<file path="src/rtl/mult_sequencer.sv">
// Sequential unsigned shift-add multiplier: one iteration per clock, WIDTH iterations per product.
// Accepts a start only in IDLE; the product halves hold until the next completion.
module mult_sequencer #(
    parameter int WIDTH = 16,
    parameter int CNT_W = 5
) (
    input  logic             clk,
    input  logic             reset,
    input  logic             multstart,
    input  logic [WIDTH-1:0] mc_in,
    input  logic [WIDTH-1:0] mp_in,
    output logic             multbusy,
    output logic             done,
    output logic [WIDTH-1:0] prod_lo,
    output logic [WIDTH-1:0] prod_hi
);

    typedef enum logic {IDLE, RUN} state_t;

    localparam logic [CNT_W-1:0] LAST_CNT = CNT_W'(WIDTH - 1);

    state_t           state_q;
    logic [WIDTH-1:0] mc_q;
    logic [WIDTH-1:0] mp_q;
    logic [WIDTH-1:0] acc_q;
    logic [CNT_W-1:0] cnt_q;

    logic [WIDTH:0]   sum_d;
    logic [WIDTH-1:0] acc_d;
    logic [WIDTH-1:0] mp_d;

    // The add's carry lands in the accumulator MSB after the right shift.
    always_comb begin
        sum_d = {1'b0, acc_q} + (mp_q[0] ? {1'b0, mc_q} : {(WIDTH+1){1'b0}});
        acc_d = sum_d[WIDTH:1];
        mp_d  = {sum_d[0], mp_q[WIDTH-1:1]};
    end

    always_ff @(posedge clk or posedge reset) begin
        if (reset) begin
            state_q  <= IDLE;
            mc_q     <= '0;
            mp_q     <= '0;
            acc_q    <= '0;
            cnt_q    <= '0;
            multbusy <= 1'b0;
            done     <= 1'b0;
            prod_lo  <= '0;
            prod_hi  <= '0;
        end else begin
            done <= 1'b0;
            case (state_q)
                IDLE: begin
                    if (multstart) begin
                        mc_q     <= mc_in;
                        mp_q     <= mp_in;
                        acc_q    <= '0;
                        cnt_q    <= '0;
                        multbusy <= 1'b1;
                        state_q  <= RUN;
                    end
                end
                RUN: begin
                    acc_q <= acc_d;
                    mp_q  <= mp_d;
                    cnt_q <= cnt_q + CNT_W'(1);
                    if (cnt_q == LAST_CNT) begin
                        prod_hi  <= acc_d;
                        prod_lo  <= mp_d;
                        done     <= 1'b1;
                        multbusy <= 1'b0;
                        state_q  <= IDLE;
                    end
                end
                default: state_q <= IDLE;
            endcase
        end
    end

endmodule

</file>
<file path="config.mk">
export PLATFORM = asap7
export DESIGN_NAME = mult_sequencer
export DESIGN_NICKNAME = d
export VERILOG_FILES = /design/src/rtl/mult_sequencer.sv
export SDC_FILE = /design/constraint.sdc
export NUM_CORES = 1
export LEC_CHECK = 0
export BUFFER_PORTS_ARGS = -buffer_cell BUFx2_ASAP7_75t_R
export CAP_MARGIN = 25
export CORE_MARGIN = 0.75
export CORE_UTILIZATION = 45
export CORNER = TC
export DETAILED_ROUTE_END_ITERATION = 16
export PLACE_DENSITY = 0.65
export SLEW_MARGIN = 20
export SYNTH_ARGS = -nofsm -noshare
export SYNTH_HDL_FRONTEND = slang
export SYNTH_SLANG_ARGS = --single-unit
</file>
<file path="constraint.sdc">
# times in ps, capacitances in fF
create_clock -name clk -period 1270 [get_ports clk]
set_input_delay 127 -clock clk [delete_from_list [all_inputs] [get_ports clk]]
set_output_delay 127 -clock clk [all_outputs]
set_load 2 [all_outputs]
</file>
<file path="asap7_excerpts/config.mk">
# Excerpt of asap7/config.mk
# The design's config.mk overrides what is set with ?=.
export DONT_USE_CELLS          = *x1p*_ASAP7* *xp*_ASAP7*
export DONT_USE_CELLS          += SDF* ICG*
export MIN_ROUTING_LAYER       ?= M2
export MIN_CLK_ROUTING_LAYER   ?= M4
export MAX_ROUTING_LAYER       ?= M7
</file>
<file path="asap7_excerpts/tech.lef">
# Excerpt of asap7/lef/asap7_tech_1x_201209.lef
LAYER M1
  TYPE ROUTING ;
  DIRECTION VERTICAL ;
  PITCH 0.036 ;
  WIDTH 0.018 ;
END M1
LAYER M2
  TYPE ROUTING ;
  DIRECTION HORIZONTAL ;
  WIDTH 0.018 ;
  PITCH 0.045 0.036 ;
END M2
LAYER M3
  TYPE ROUTING ;
  DIRECTION VERTICAL ;
  PITCH 0.036 ;
  WIDTH 0.018 ;
END M3
LAYER M4
  TYPE ROUTING ;
  DIRECTION HORIZONTAL ;
  PITCH 0.048 ;
  WIDTH 0.024 ;
END M4
LAYER M5
  TYPE ROUTING ;
  DIRECTION VERTICAL ;
  PITCH 0.048 ;
  WIDTH 0.024 ;
END M5
LAYER M6
  TYPE ROUTING ;
  DIRECTION HORIZONTAL ;
  PITCH 0.064 ;
  WIDTH 0.032 ;
END M6
LAYER M7
  TYPE ROUTING ;
  DIRECTION VERTICAL ;
  PITCH 0.064 ;
  WIDTH 0.032 ;
  TYPE ROUTING ;
  DIRECTION VERTICAL ;
END M7
# Excerpt of asap7/lef/asap7sc7p5t_28_R_1x_220121a.lef
SITE asap7sc7p5t
  CLASS CORE ;
  SIZE 0.054 BY 0.270 ;
END asap7sc7p5t
</file>
<file path="asap7_excerpts/setRC.tcl">
# Excerpt of asap7/setRC.tcl
# kohm/um and fF/um, for estimates until the routed wires are extracted.
set_layer_rc -layer M2 -resistance 4.62311E-02 -capacitance 1.84542E-01
set_layer_rc -layer M3 -resistance 3.63251E-02 -capacitance 1.53955E-01
set_layer_rc -layer M4 -resistance 2.03083E-02 -capacitance 1.89434E-01
set_layer_rc -layer M5 -resistance 1.93005E-02 -capacitance 1.71593E-01
set_layer_rc -layer M6 -resistance 1.18619E-02 -capacitance 1.76146E-01
set_layer_rc -layer M7 -resistance 1.25311E-02 -capacitance 1.47030E-01
set_wire_rc -signal -resistance 3.23151E-02 -capacitance 1.73323E-01
set_wire_rc -clock -resistance 5.13971E-02 -capacitance 1.44549E-01
</file>
<file path="asap7_excerpts/cells.lib">
/* Excerpt of the cell library that the flow read, with its values unchanged. Cells: for some kinds
   of gate, the type with the most instances after synthesis (run 1). Some cells of the worst setup
   path after layout (run 1) are included. Some of that path's arcs have their delay table, with
   only the index points near the path's slews and loads. Units and nominal conditions, the same in
   each file, are given once. Everything else is left out. */
/* asap7/lib/NLDM/asap7sc7p5t_AO_RVT_TT_nldm_211120.lib.gz */
library (asap7sc7p5t_AO_RVT_TT_nldm_211120) {
  delay_model : table_lookup;
  capacitive_load_unit (1,ff);
  leakage_power_unit : "1pW";
  time_unit : "1ps";
  voltage_unit : "1V";
  input_threshold_pct_fall : 50;
  input_threshold_pct_rise : 50;
  nom_temperature : 25;
  nom_voltage : 0.7;
  output_threshold_pct_fall : 50;
  output_threshold_pct_rise : 50;
  slew_lower_threshold_pct_fall : 10;
  slew_lower_threshold_pct_rise : 10;
  slew_upper_threshold_pct_fall : 90;
  slew_upper_threshold_pct_rise : 90;
  operating_conditions (PVT_0P7V_25C) {
    process : 1;
    temperature : 25;
    voltage : 0.7;
  }
  cell (AO21x1_ASAP7_75t_R) {
    area : 0.08748;
    leakage_power () {
      value : 121.333;
    }
    pin (Y) {
      direction : output;
      function : "(A1 * A2) + (B)";
    }
    pin (A1) {
      direction : input;
      capacitance : 0.556025;
    }
    pin (A2) {
      direction : input;
      capacitance : 0.57002;
    }
    pin (B) {
      direction : input;
      capacitance : 0.570737;
    }
  }
}
/* asap7/lib/NLDM/asap7sc7p5t_INVBUF_RVT_TT_nldm_220122.lib.gz */
library (asap7sc7p5t_INVBUF_RVT_TT_nldm_211120) {
  cell (INVx1_ASAP7_75t_R) {
    area : 0.04374;
    leakage_power () {
      value : 51.1588;
    }
    pin (Y) {
      direction : output;
      function : "!A";
    }
    pin (A) {
      direction : input;
      capacitance : 0.619928;
    }
  }
}
/* asap7/lib/NLDM/asap7sc7p5t_OA_RVT_TT_nldm_211120.lib.gz */
library (asap7sc7p5t_OA_RVT_TT_nldm_211120) {
  cell (OA21x2_ASAP7_75t_R) {
    area : 0.10206;
    leakage_power () {
      value : 177.822;
    }
    pin (Y) {
      direction : output;
      function : "(A1 * B) + (A2 * B)";
    }
    pin (A1) {
      direction : input;
      capacitance : 0.554684;
    }
    pin (A2) {
      direction : input;
      capacitance : 0.584891;
    }
    pin (B) {
      direction : input;
      capacitance : 0.572654;
    }
  }
}
/* asap7/lib/NLDM/asap7sc7p5t_SEQ_RVT_TT_nldm_220123.lib */
library (asap7sc7p5t_SEQ_RVT_TT_nldm_220123) {
  lu_table_template (delay_template_7x7) {
    variable_1 : input_net_transition;
    variable_2 : total_output_net_capacitance;
  }
  cell (DFFASRHQNx1_ASAP7_75t_R) {
    area : 0.37908;
    leakage_power () {
      value : 288.555;
    }
    pin (QN) {
      direction : output;
      function : "IQN";
      timing () {
        related_pin : "CLK";
        timing_sense : non_unate;
        timing_type : rising_edge;
        cell_rise (delay_template_7x7) {
          index_1 ("20, 40");
          index_2 ("2.88, 5.76");
          values ( \
            "70.0939, 84.197", \
            "75.668, 89.7751" \
          );
        }
      }
    }
    pin (CLK) {
      direction : input;
      capacitance : 0.462899;
    }
    pin (D) {
      direction : input;
      capacitance : 0.561679;
    }
    pin (RESETN) {
      direction : input;
      capacitance : 0.73979;
    }
    pin (SETN) {
      direction : input;
      capacitance : 1.07945;
    }
    ff (IQN,IQNN) {
      clear : "!SETN";
      clocked_on : "CLK";
      next_state : "!D";
      preset : "!RESETN";
    }
  }
}
/* asap7/lib/NLDM/asap7sc7p5t_SIMPLE_RVT_TT_nldm_211120.lib.gz */
library (asap7sc7p5t_SIMPLE_RVT_TT_nldm_211120) {
  lu_table_template (delay_template_7x7_x1) {
    variable_1 : input_net_transition;
    variable_2 : total_output_net_capacitance;
  }
  cell (AND3x1_ASAP7_75t_R) {
    area : 0.08748;
    pin (Y) {
      direction : output;
      function : "(A * B * C)";
      timing () {
        related_pin : "A";
        timing_sense : positive_unate;
        timing_type : combinational;
        cell_fall (delay_template_7x7_x1) {
          index_1 ("160, 320");
          index_2 ("1.44, 2.88, 5.76");
          values ( \
            "41.2183, 46.6015, 56.2347", \
            "52.2812, 58.1497, 68.1006" \
          );
        }
      }
    }
    pin (A) {
      direction : input;
      capacitance : 0.589755;
    }
    pin (B) {
      direction : input;
      capacitance : 0.553015;
    }
    pin (C) {
      direction : input;
      capacitance : 0.55229;
    }
  }
  cell (NAND2x1_ASAP7_75t_R) {
    area : 0.08748;
    leakage_power () {
      value : 91.2355;
    }
    pin (Y) {
      direction : output;
      function : "(!A) + (!B)";
    }
    pin (A) {
      direction : input;
      capacitance : 0.990183;
    }
    pin (B) {
      direction : input;
      capacitance : 0.990331;
    }
  }
  cell (NOR2x1_ASAP7_75t_R) {
    area : 0.08748;
    pin (Y) {
      direction : output;
      function : "(!A * !B)";
      timing () {
        related_pin : "B";
        timing_sense : negative_unate;
        timing_type : combinational;
        cell_fall (delay_template_7x7_x1) {
          index_1 ("10, 20");
          index_2 ("1.44, 2.88, 5.76");
          values ( \
            "11.5417, 16.4448, 25.7787", \
            "14.8341, 19.867, 29.299" \
          );
        }
      }
    }
    pin (A) {
      direction : input;
      capacitance : 1.00136;
    }
    pin (B) {
      direction : input;
      capacitance : 1.01718;
    }
  }
  cell (OR3x1_ASAP7_75t_R) {
    area : 0.08748;
    pin (Y) {
      direction : output;
      function : "(A) + (B) + (C)";
      timing () {
        related_pin : "A";
        timing_sense : positive_unate;
        timing_type : combinational;
        cell_rise (delay_template_7x7_x1) {
          index_1 ("20, 40, 80, 160");
          index_2 ("1.44, 2.88, 5.76");
          values ( \
            "20.9173, 26.7486, 38.197", \
            "24.7738, 30.6284, 42.1631", \
            "29.7214, 35.622, 47.1563", \
            "36.1018, 42.0518, 53.5009" \
          );
        }
      }
    }
    pin (A) {
      direction : input;
      capacitance : 0.591509;
    }
    pin (B) {
      direction : input;
      capacitance : 0.553062;
    }
    pin (C) {
      direction : input;
      capacitance : 0.553348;
    }
  }
}
</file>
# After elaboration in Yosys (flattened, before gate mapping)
# Index checks and enable logic that the tools add are counted.
# word_totals
word_cells	33
reg_bits	88
out_inout_bits	34
inputBits	35
# classes
add_sub_neg	2
n_reduce_logical	3
n_bitwise	1
eq_ne	3
mux	15
# op_table
cell	count
case mux 16 bit (2 select lines)	2
two-way mux 16 bit	3
adder 16 x 16 -> 17 bit	1
case mux 5 bit (2 select lines)	1
two-way mux 1 bit	6
AND reduction 2 bit	3
adder 5 x 1 -> 5 bit, second input constant	1
== test 5 x 4 -> 1 bit, second input constant	1
two-way mux 5 bit	1
case mux 1 bit (2 select lines)	2
inequality test 2 x 1 -> 1 bit, second input constant	1
inequality test 2 bit, second input constant	1
NOT 1 bit	1

# Depth between registers and ports, before layout
# Gate-level depths: netlist (run 1).
# logic_depth
word_depth	3
depth_mapped	13
ltp_nobuf	9

# Worst setup path before layout (run 1)
# No wires, ideal clock.
# synth_timing
path_type	register -> register
start	register mp_q[0]
end	register acc_q[11]
path_buffers	4
setup_slack_ps	805.2
required_time_ps	1248.3
path_stages_with_launch	14
arrival_ps	443.1
period_less_slack_ps	464.8
setup_ps	21.7
cell_sequence	DFFASRHQNx1 > BUFx6f > BUFx6f > BUFx6f > BUFx3 > OR2x2 > FAx1 > INVx1 > OR4x1 > AND5x1 > AO21x2 > AO221x2 > NAND3x1 > AO32x1
# synth_between
elab_chain_len	3
# synth_rtl
element	line_no	source
start: declaration	24	logic [WIDTH-1:0] mp_q;
start signal: assignment	56	mp_q <= mp_in;
start signal: assignment	65	mp_q <= mp_d;
two-way mux 16 bit	34	sum_d = {1'b0, acc_q} + (mp_q[0] ? {1'b0, mc_q} : {(WIDTH+1){1'b0}});
adder 16 x 16 -> 17 bit	34	
case mux 16 bit (2 select lines)	52	case (state_q)
end signal: assignment	44	acc_q <= '0;
end signal: assignment	57	acc_q <= '0;
end signal: assignment	64	acc_q <= acc_d;
end: declaration	25	logic [WIDTH-1:0] acc_q;
# Every way passes these cells.
# A chain may end at the register's enable or synchronous reset.

# Worst setup path after layout (run 1)
# layout_timing
start	register cnt_q[0]
end	register prod_hi[13]
# layout_between
elab_chain_len	2
# layout_rtl
element	line_no	source
start: declaration	26	logic [CNT_W-1:0] cnt_q;
start signal: assignment	66	cnt_q <= cnt_q + CNT_W'(1);
== test 5 x 4 -> 1 bit	67	if (cnt_q == LAST_CNT) begin
AND reduction 2 bit (no source line)	--	
end signal: assignment	49	prod_hi <= '0;
end signal: assignment	68	prod_hi <= acc_d;
end: declaration	15	output logic [WIDTH-1:0] prod_hi
# Every way passes these cells.

# Use of the excerpt's cells after synthesis (run 1)
# synth_cell_usage
cell	count	total_area_um2
DFFASRHQNx1	88	33.359
INVx1	63	2.756
NAND2x1	58	5.074
OA21x2	46	4.695
AO21x1	33	2.887
OR3x1	30	2.624
NOR2x1	21	1.837
AND3x1	17	1.487
types not in the excerpt (33)	249	30.778
total	605	85.497

# Slew, load and delay along the final worst setup path (run 1)
# With extracted wires. A load is pins plus wire; the timer also models wire resistance, so a delay can differ from the table's value at that load.
# layout_path_start
path_type	register -> register
launch_clock_arrival_ps	65.6
# layout_arcs
cell	pins	edge_in_out	wire_delay_in_ps	input_slew_ps	fanout	load_cap_fF	cell_delay_ps	t_out_ps
DFFASRHQNx1	CLK -> QN	rise -> rise	0.0	29.1	5	4.21	79.0	144.5
OR3x1	A -> Y	rise -> rise	0.4	52.1	3	1.74	27.4	172.4
OR2x2	B -> Y	rise -> rise	0.1	19.4	2	2.21	24.5	197.0
NOR2x1	B -> Y	rise -> fall	0.1	14.6	5	3.74	20.6	217.7
NAND2x1	B -> Y	fall -> rise	0.3	36.3	24	20.52	96.8	314.8
INVx2	A -> Y	rise -> fall	2.3	197.2	45	40.74	127.9	445.0
AND3x1	A -> Y	fall -> fall	14.3	197.1	2	2.05	46.0	505.3
AOI221x1	B2 -> Y	fall -> rise	0.2	21.1	1	0.80	18.2	523.7
AND3x1	C -> Y	rise -> rise	0.1	34.8	1	0.70	28.1	551.8
# layout_capture
arrival_ps	551.9
required_time_ps	1319.1
setup_slack_ps	767.2

==> impl_metrics.csv, run 1 <==
group,metric,value,unit
setup_path,required,1319,ps
setup_path,reg2reg_depth,8,
clock_network,ctsResizeCount,0,
sta,worst_pin_slew,216.6,ps
logic_synthesis,seq_area_frac_synth,39.02,%
clock_network,clockBufferDepth,2,
finish,fillCellCount,985,
power_and_ir_drop,p_total,0.6534,mW
run,cap_violations,0,
logic_synthesis,synth_xor_area_share,5.815,%
global_routing,grt_pass1_wl,2.614,mm
power_and_ir_drop,p_per_area,6890,nW/um^2
clock_network,cts_sinks,88,
min_path,hold_start,"mp_q[13]$_DFFE_PP0P_",
logic_synthesis,synth_comb_area_leader,"compound AO/OA/AOI/OAI gates",
sta,fmax,1989,MHz
logic_synthesis,avgSynthCellArea,0.1413,um^2
clock_network,cts_setup_buffers,0,
floorplan,io-pin-count,69,
detailed_routing,ant_nets,0,
setup_path,r2r_start,"cnt_q[0]$_DFFE_PP0P_",
run_status,status,"finished, final reports clean",
sta,setup_viol,0,
logic_synthesis,synth_top_area_share,39.02,%
logic_synthesis,netlist_instances,605,
power_and_ir_drop,vdd_drop_max,1.509,mV
finish,n_antenna_cell,0,
sta,slew_violations,0,
floorplan,core,185.9,um^2
logic_synthesis,ys_types,41,
setup_path,r2r_end,"prod_hi[13]$_DFFE_PP0P_",
sta,final.period_utilization,39.59,%
global_routing,grt_pass1_vias,5388,
logic_synthesis,synth_common_cells,"DFFASRHQNx1, INVx1, NAND2x1",
logic_synthesis,ys_ff_latch,88,
sta,fin_crit,502.8,ps
clock_network,root_buffer,"BUFx4",
detailed_routing,drc,0,
setup_path,setup.reg_to_reg.worst_slack,767,ps
setup_path,cp-end-kind,"register",
min_path,holdPathStages,1,
detailed_routing,wirelength,1.645,mm
logic_synthesis,synthArstFlopShare,100.0,%
detailed_routing,drtPass1Iterations,4,
clock_network,clk_pin_slew_worst_paths,33,ps
clock_network,cts_tree,"built",
clock_network,holdBufCountCts,0,
detailed_routing,avgViaCountPerCell,7.024,
clock_network,htree_levels,3,
detailed_routing,drt_first_iter_violations,213,
detailed_routing,wl_m4,148,um
global_routing,track_usage,8.789,%
logic_synthesis,synth_top_cell_by_area,"DFFASRHQNx1",
logic_synthesis,netlist_top_cells_area,"DFFASRHQNx1, NAND2x1, OA21x2, AOI21x1, XNOR2x2",
detailed_routing,vias,5837,
place,port-buffer-count,68,
sta,rsz0062_at_grt,"no",
setup_path,crit_fanout,45,
logic_synthesis,synthAdderAreaFrac,1.313,%
clock_network,clock_latency,68,ps
sta,tns,0,ps
floorplan,fp.dieH,15.28,um
sta,skew,6.481,ps
logic_synthesis,synthFlopType,"DFFASRHQNx1",
clock_network,numCtsBuffers,9,
global_routing,overflow,0,
logic_synthesis,netlist_area,85.50,um^2
setup_path,criticalPathCategory,"register to register",
floorplan,dieArea,233.6,um^2
logic_synthesis,yosys.area_share.simple,20.12,%
place,place.gp.congestion,0.5684,
finish,multi_input_area,44.47,um^2
finish,final_layout_size_suffix_gt1_share,33.11,%
floorplan,rows,50,
detailed_routing,m3WireLength,802,um
setup_path,cp.arrival,552,ps
finish,regArea,33.36,um^2
finish,fin_nets,762,
floorplan,die_w,15.28,um
power_and_ir_drop,static-leakage-power,60.91,nW
logic_synthesis,yosysMostFrequentCell,"DFFASRHQNx1",
logic_synthesis,yosysWarnings,1,
detailed_routing,m2_length,643,um
place,hpwlAfterDp,1.144,mm
detailed_routing,post_drt_wl_per_cell,1.980,um
min_path,hp-class,"register to register",
finish,area_growth_syn_to_layout,10.91,%
floorplan,start_util,45.99,%
global_routing,grt_max_degree,61,
sta,hold_viol,0,
min_path,holdPathEnd,"mp_q[12]$_DFFE_PP0P_",
setup_path,crit_path_start_kind,"register",
logic_synthesis,synth-compound-area-share,24.76,%
sta,maxSlewHeadroom,32.30,%
## placed cells by master (no fill, tap or decap), types with 4 or more instances in the layout
cell type,synthesis,final
DFFASRHQNx1,88,88
TIEHIx1,1,88
BUFx2,26,68
INVx1,63,61
NAND2x1,58,58
OA21x2,46,46
AO21x1,33,33
AOI21x1,31,31
OR3x1,30,30
NOR2x1,21,21
AND2x2,20,20
XNOR2x2,19,19
OA211x2,19,19
AND3x1,17,17
OR2x2,14,14
OR4x1,14,14
OAI21x1,13,13
XNOR2x1,11,11
AO31x2,9,9
BUFx4,0,9
AO211x2,8,8
MAJx2,7,7
OR5x1,6,6
INVx2,3,4
BUFx3,6,4
## critical path, stage by stage (launching register included)
cell and delay (ps):
DFFASRHQNx1 79, OR3x1 27, OR2x2 24, NOR2x1 21
NAND2x1 97, INVx2 128, AND3x1 46, AOI221x1 18
AND3x1 28
## layout make-up
class	instances	area share (%)
multi-input cells	401	46.89
flip-flops and latches	88	35.18
repair buffers	72	5.597
tie cells	88	4.059
inverters	66	3.137
well taps	100	3.075
clock buffers	10	1.184
clock inverters	6	0.8764
## metal layers
layer / track usage [%] / part of all wire [%]
M3: 17.60 / 49
M5: 2.839 / 3.1
M7: 0 / 0
M4: 1.724 / 9.0
M6: 0 / 0
M2: 20.89 / 39
## power by group
group	switching (mW)	leakage [nW]	internal [mW]
Sequential	0.0539	16.0	0.147
Clock	0.0321	2.15	0.0191
Combinational	0.195	42.7	0.206
Total	0.281	60.9	0.372
## through the flow
step                setup WS [ps]  util [%]  instances  area (um^2)  hold slack (ps)
finish                      767.2     51.01        831        94.83            52.05
global route                749.6     51.01        831        94.83            56.24
CTS                         772.7     51.01        831        94.83            54.50
detailed placement          778.8     49.96        815        92.87            60.97
global placement            786.7     49.96        815        92.87            58.64
floorplan                   805.2         -        692        89.30            56.50
## sequential cells by signal (all words and copies together), names as in the netlist
register	count
acc_q	16
done	1
mc_q	16
cnt_q	5
prod_hi	16
prod_lo	16
state_q	1
multbusy	1
mp_q	16
## worst max-delay path by stage
stage,from,to,slack (ps),depth (start not counted)
3_5_place_dp,cnt_q[0]$_DFFE_PP0P_,prod_hi[13]$_DFFE_PP0P_,779,8
4_1_cts,cnt_q[0]$_DFFE_PP0P_,prod_hi[13]$_DFFE_PP0P_,773,8
3_3_place_gp,cnt_q[0]$_DFFE_PP0P_,prod_hi[13]$_DFFE_PP0P_,787,8
5_1_grt,cnt_q[0]$_DFFE_PP0P_,prod_hi[13]$_DFFE_PP0P_,750,8
2_1_floorplan,mp_q[0]$_DFFE_PP0P_,acc_q[11]$_DFFE_PP0P_,805,13
6_report,cnt_q[0]$_DFFE_PP0P_,prod_hi[13]$_DFFE_PP0P_,767,8
## logic make-up (layout without fill, tap and decap cells)
group	after synthesis	after routing
DFF	88	88
and+or+nand+nor	188	188
xor gates and xnor gates	30	30
AOI/OAI and AO/OA	175	175
other	1	88
buffers and inverters	115	154
adders and majority gates	8	8
Power figures use the tool's default switching activity.
==> run 2, diff against run 1 <==
clock period = 520 ps   (was 1270 ps; I/O delays follow)
==> impl_metrics.csv, run 2 (synthesis gave the netlist of run 1 again) <==
group,metric,value,unit
sta,maxSlewHeadroom,43.37,%
detailed_routing,avgViaCountPerCell,6.919,
floorplan,fp.dieH,15.28,um
place,place.gp.congestion,0.5840,
setup_path,criticalPathCategory,"register to register",
floorplan,start_util,45.99,%
global_routing,track_usage,8.920,%
finish,area_growth_syn_to_layout,12.89,%
clock_network,cts_tree,"built",
detailed_routing,ant_nets,0,
finish,final_util,51.92,%
sta,fmax,2390,MHz
sta,worst_pin_slew,181.2,ps
detailed_routing,drt_first_iter_violations,201,
floorplan,die_w,15.28,um
floorplan,io-pin-count,69,
setup_path,crit_path_start_kind,"register",
finish,fin_nets,782,
finish,final_cell_mix,"DFFASRHQNx1, TIEHIx1, BUFx2",
detailed_routing,wirelength,1.666,mm
floorplan,rows,50,
sta,hold_viol,0,
min_path,hp-class,"input pin to async pin",
power_and_ir_drop,static-leakage-power,62.58,nW
detailed_routing,m2_length,684,um
place,dpl_worst_slack,107.2,ps
clock_network,clock_latency,67,ps
setup_path,max_stage_delay,81,ps
finish,final_layout_size_suffix_gt1_share,34.89,%
finish,regArea,33.36,um^2
setup_path,required,570,ps
detailed_routing,drc,0,
setup_path,cp_num_buf_inv,2,
finish,fillCellCount,994,
detailed_routing,drtPass1Iterations,4,
clock_network,root_buffer,"BUFx4",
detailed_routing,wl_m4,122,um
setup_path,critPathSlowestCell,"BUFx3",
place,port-buffer-count,68,
floorplan,core,185.9,um^2
place,dp_cells,819,
run,cap_violations,0,
setup_path,cp-end-kind,"register",
power_and_ir_drop,p_total,1.598,mW
sta,slew_violations,0,
clock_network,cts_sinks,88,
detailed_routing,m3WireLength,806,um
sta,setup_viol,0,
setup_path,cp_cell_sequence,"BUFx3, INVx2, OA21x2, OR3x1, AO33x2, AO31x2, NAND2x1, AND5x1",
power_and_ir_drop,p_per_area,16550,nW/um^2
run_status,status,"finished, final reports clean",
sta,skew,5.218,ps
power_and_ir_drop,vdd_drop_max,3.423,mV
clock_network,htree_levels,3,
setup_path,cp_top_family,"buffers and inverters",
sta,fin_crit,418.5,ps
setup_path,setup.reg_to_reg.worst_slack,102,ps
floorplan,dieArea,233.6,um^2
clock_network,clockBufferDepth,2,
sta,tns,0,ps
global_routing,grt_pass1_wl,2.642,mm
setup_path,crit_fanout,55,
clock_network,numCtsBuffers,9,
detailed_routing,post_drt_wl_per_cell,1.958,um
setup_path,cp.arrival,468,ps
clock_network,clk_pin_slew_worst_paths,29,ps
detailed_routing,vias,5888,
finish,final_cells,851,
global_routing,grt_pass1_vias,5348,
sta,rsz0062_at_grt,"no",
finish,multi_input_area,44.47,um^2
sta,final.period_utilization,80.47,%
place,hpwlAfterDp,1.162,mm
finish,n_antenna_cell,0,
global_routing,grt_max_degree,59,
sta,fin_ws,101.6,ps
global_routing,overflow,0,
run 2: cell count changes in the layout (fill, tap and decap cells not counted), sizes merged:
cell and change:
INV -1, BUF +20, CKINVDC +1
run 2: per-stage QoR:
stage | hold WS, ps | area (um^2)
6_report | 17.37 | 96.52
3_5_place_dp | 61.79 | 93.22
2_1_floorplan | 56.50 | 89.30
4_1_cts | 0.3689 | 95.35
5_1_grt | 14.96 | 96.52
3_3_place_gp | 61.13 | 93.22
run 2: layout make-up:
type | count | share of cell area (%)
multi-input combinational | 401 | 46.07
sequential | 88 | 34.56
clock inverter | 6 | 1.073
clock buffer | 10 | 1.133
timing repair buffer | 92 | 7.069
tap | 100 | 3.021
inverter | 66 | 3.082
tie | 88 | 3.988
run 2: layer usage:
layer | track usage, % | vias to the layer above | share of wire, %
M7 | 0 | - | 0
M6 | 0 | 0 | 0
M1 | - | 2218 | -
M3 | 17.11 | 305 | 48
M5 | 2.983 | 0 | 3.1
M4 | 1.483 | 49 | 7.3
M2 | 22.28 | 3316 | 41
run 2: path summary, 6_finish.rpt:
path	start	cells past startpoint	to
hold reg to reg	mp_q[14]$_DFFE_PP0P_	1	mp_q[13]$_DFFE_PP0P_
setup reg to reg	mp_q[0]$_DFFE_PP0P_	8	acc_q[13]$_DFFE_PP0P_
min in group clk	mc_in[0]	3	mc_q[0]$_DFFE_PP0P_
setup / recovery	mp_q[0]$_DFFE_PP0P_	8	acc_q[13]$_DFFE_PP0P_
hold / removal	reset	2	done$_DFF_PP0_
max in group asynchronous	reset	3	acc_q[14]$_DFFE_PP0P_
run 2: report_power, final:
group          switching, mW  internal [mW]  leakage [nW]  total, mW
Sequential             0.135          0.359          16.0      0.494
Combinational          0.475          0.504          44.5      0.979
Clock                 0.0793         0.0452          2.07      0.125
Total                  0.690          0.908          62.6       1.60
run 2: timing repair:
item                                   in CTS  in global routing
endpoints found under the hold margin       0                 16
hold buffers                                0                 16
resized for setup                           0                  0
setup buffers                               0                  0
==> run 3, diff against run 2 <==
clock period = 420 ps   (was 520 ps; I/O delays follow)
==> impl_metrics.csv, run 3 (synthesis gave the netlist of run 1 again) <==
group,metric,value,unit
floorplan,rows,50,
setup_path,cp.arrival,450,ps
setup_path,reg2reg_depth,9,
place,dp_cells,821,
place,hpwlAfterDp,1.148,mm
sta,setup_viol,0,
floorplan,core,185.9,um^2
place,placed_area,93.57,um^2
detailed_routing,ant_nets,0,
sta,maxSlewHeadroom,44.30,%
finish,fillCellCount,998,
run_status,status,"finished, final reports clean",
detailed_routing,post_drt_wl_per_cell,1.893,um
sta,hold_viol,0,
place,place.gp.congestion,0.5506,
setup_path,required,470,ps
finish,regArea,33.36,um^2
run,cap_violations,0,
clock_network,root_buffer,"BUFx4",
sta,slew_violations,0,
clock_network,cts_tree,"built",
clock_network,htree_levels,3,
floorplan,dieArea,233.6,um^2
finish,final_area,96.87,um^2
detailed_routing,drt_first_iter_violations,193,
sta,worst_pin_slew,178.2,ps
detailed_routing,vias,5908,
detailed_routing,drtPass1Iterations,4,
floorplan,io-pin-count,69,
floorplan,start_util,45.99,%
finish,area_growth_syn_to_layout,13.30,%
global_routing,track_usage,8.866,%
global_routing,use_m4,1.776,%
global_routing,m3_usage,17.09,%
clock_network,clockBufferDepth,2,
clock_network,cts_sinks,88,
setup_path,cp-end-kind,"register",
global_routing,overflow,0,
detailed_routing,drc,0,
finish,fin_nets,784,
floorplan,fp.dieH,15.28,um
finish,multi_input_area,44.47,um^2
floorplan,die_w,15.28,um
min_path,hp-class,"input pin to register",
finish,final_layout_size_suffix_gt1_share,35.06,%
finish,final_cells,853,
detailed_routing,avgViaCountPerCell,6.926,
global_routing,m2_usage,22.01,%
global_routing,grt_max_degree,59,
clock_network,cts_setup_buffers,0,
sta,skew,5.563,ps
detailed_routing,wirelength,1.615,mm
power_and_ir_drop,p_per_area,20370,nW/um^2
place,port-buffer-count,68,
finish,n_antenna_cell,0,
sta,rsz0062_at_grt,"no",
finish,final_cell_mix,"DFFASRHQNx1, TIEHIx1, BUFx2",
sta,fmax,2496,MHz
global_routing,grt_pass1_vias,5494,
clock_network,clk_pin_slew_worst_paths,31,ps
setup_path,crit_path_start_kind,"register",
min_path,holdPathStages,3,
power_and_ir_drop,vdd_drop_max,4.505,mV
global_routing,top_usage_layer,"M2",
global_routing,grt_pass1_wl,2.645,mm
sta,fin_crit,400.7,ps
setup_path,crit_fanout,4,
sta,final.period_utilization,95.41,%
clock_network,numCtsBuffers,9,
setup_path,criticalPathCategory,"register to register",
power_and_ir_drop,static-leakage-power,63.34,nW
clock_network,ctsResizeCount,0,
clock_network,clock_latency,68,ps
==> run 3: changes by cell type in the layout (fill, tap and decap cells not counted) <==
cell | previous run | this run
BUFx6f | 0 | 3
BUFx3 | 8 | 7
INVx3 | 2 | 3
INVx4 | 1 | 0
INVx5 | 2 | 1
INVx6 | 0 | 1
==> run 3: critical path, cell delays in order (launching register included) <==
cell and delay (ps):
DFFASRHQNx1 78, OR3x1 47, FAx1 37, INVx1 29, OR4x1 40, AND5x1 25, AO21x2 33, AO221x2 42
NAND3x1 24, AO32x1 26
==> run 3: final timing paths <==
check | start | end | slack (ps)
worst min-delay path | mc_in[0] | mc_q[0]$_DFFE_PP0P_ | 8
worst min register to register | mp_q[14]$_DFFE_PP0P_ | mp_q[13]$_DFFE_PP0P_ | 57
worst max register to register | mp_q[0]$_DFFE_PP0P_ | acc_q[11]$_DFFE_PP0P_ | 19
max in group asynchronous | reset | prod_hi[7]$_DFFE_PP0P_ | 298
worst max-delay path | mp_q[0]$_DFFE_PP0P_ | acc_q[11]$_DFFE_PP0P_ | 19
min in group asynchronous | reset | prod_hi[12]$_DFFE_PP0P_ | 9
==> run 3: final cells by class <==
class / instances / share of cell area, %
inverter: 66 / 3.070
clock inverter: 6 / 1.069
tie: 88 / 3.974
multi-input combinational: 401 / 45.91
clock buffer: 10 / 1.129
tap: 100 / 3.010
timing repair buffer: 94 / 7.405
sequential: 88 / 34.44
==> run 3: what timing repair did <==
| action | CTS | global route |
|---|---|---|
| hold buffers | 16 | 0 |
| endpoints found under the setup margin | 0 | 0 |
| hold endpoints to repair | 16 | 0 |
==> run 3: per-layer routing <==
| metal | wire length [um] | vias to the layer above | share of wire (%) |
|---|---|---|---|
| M1 | - | 2225 | - |
| M2 | 658 | 3330 | 41 |
| M3 | 778 | 307 | 48 |
| M4 | 137 | 46 | 8.5 |
| M5 | 41 | 0 | 2.5 |
| M6 | 0 | 0 | 0 |
| M7 | 0 | - | 0 |
==> run 3: power breakdown <==
part	switching (mW)	internal [mW]	total, mW
clock	0.0968	0.0559	0.153
combinational	0.586	0.624	1.21
sequential	0.165	0.445	0.610
total	0.848	1.13	1.97
==> run 3: stage by stage <==
stage          power (mW)  TNS [ps]  hold WS, ps  setup WS, ps  util [%]
2_1_floorplan       1.725    -74.46        52.67        -23.39         -
3_3_place_gp        1.809         0        58.84         27.01     50.34
3_5_place_dp        1.826         0        59.14         22.14     50.34
4_1_cts             1.978         0        6.415         18.01     52.11
5_1_grt             2.056         0        2.984         4.050     52.11
6_report            1.973         0        7.751         19.29     52.11
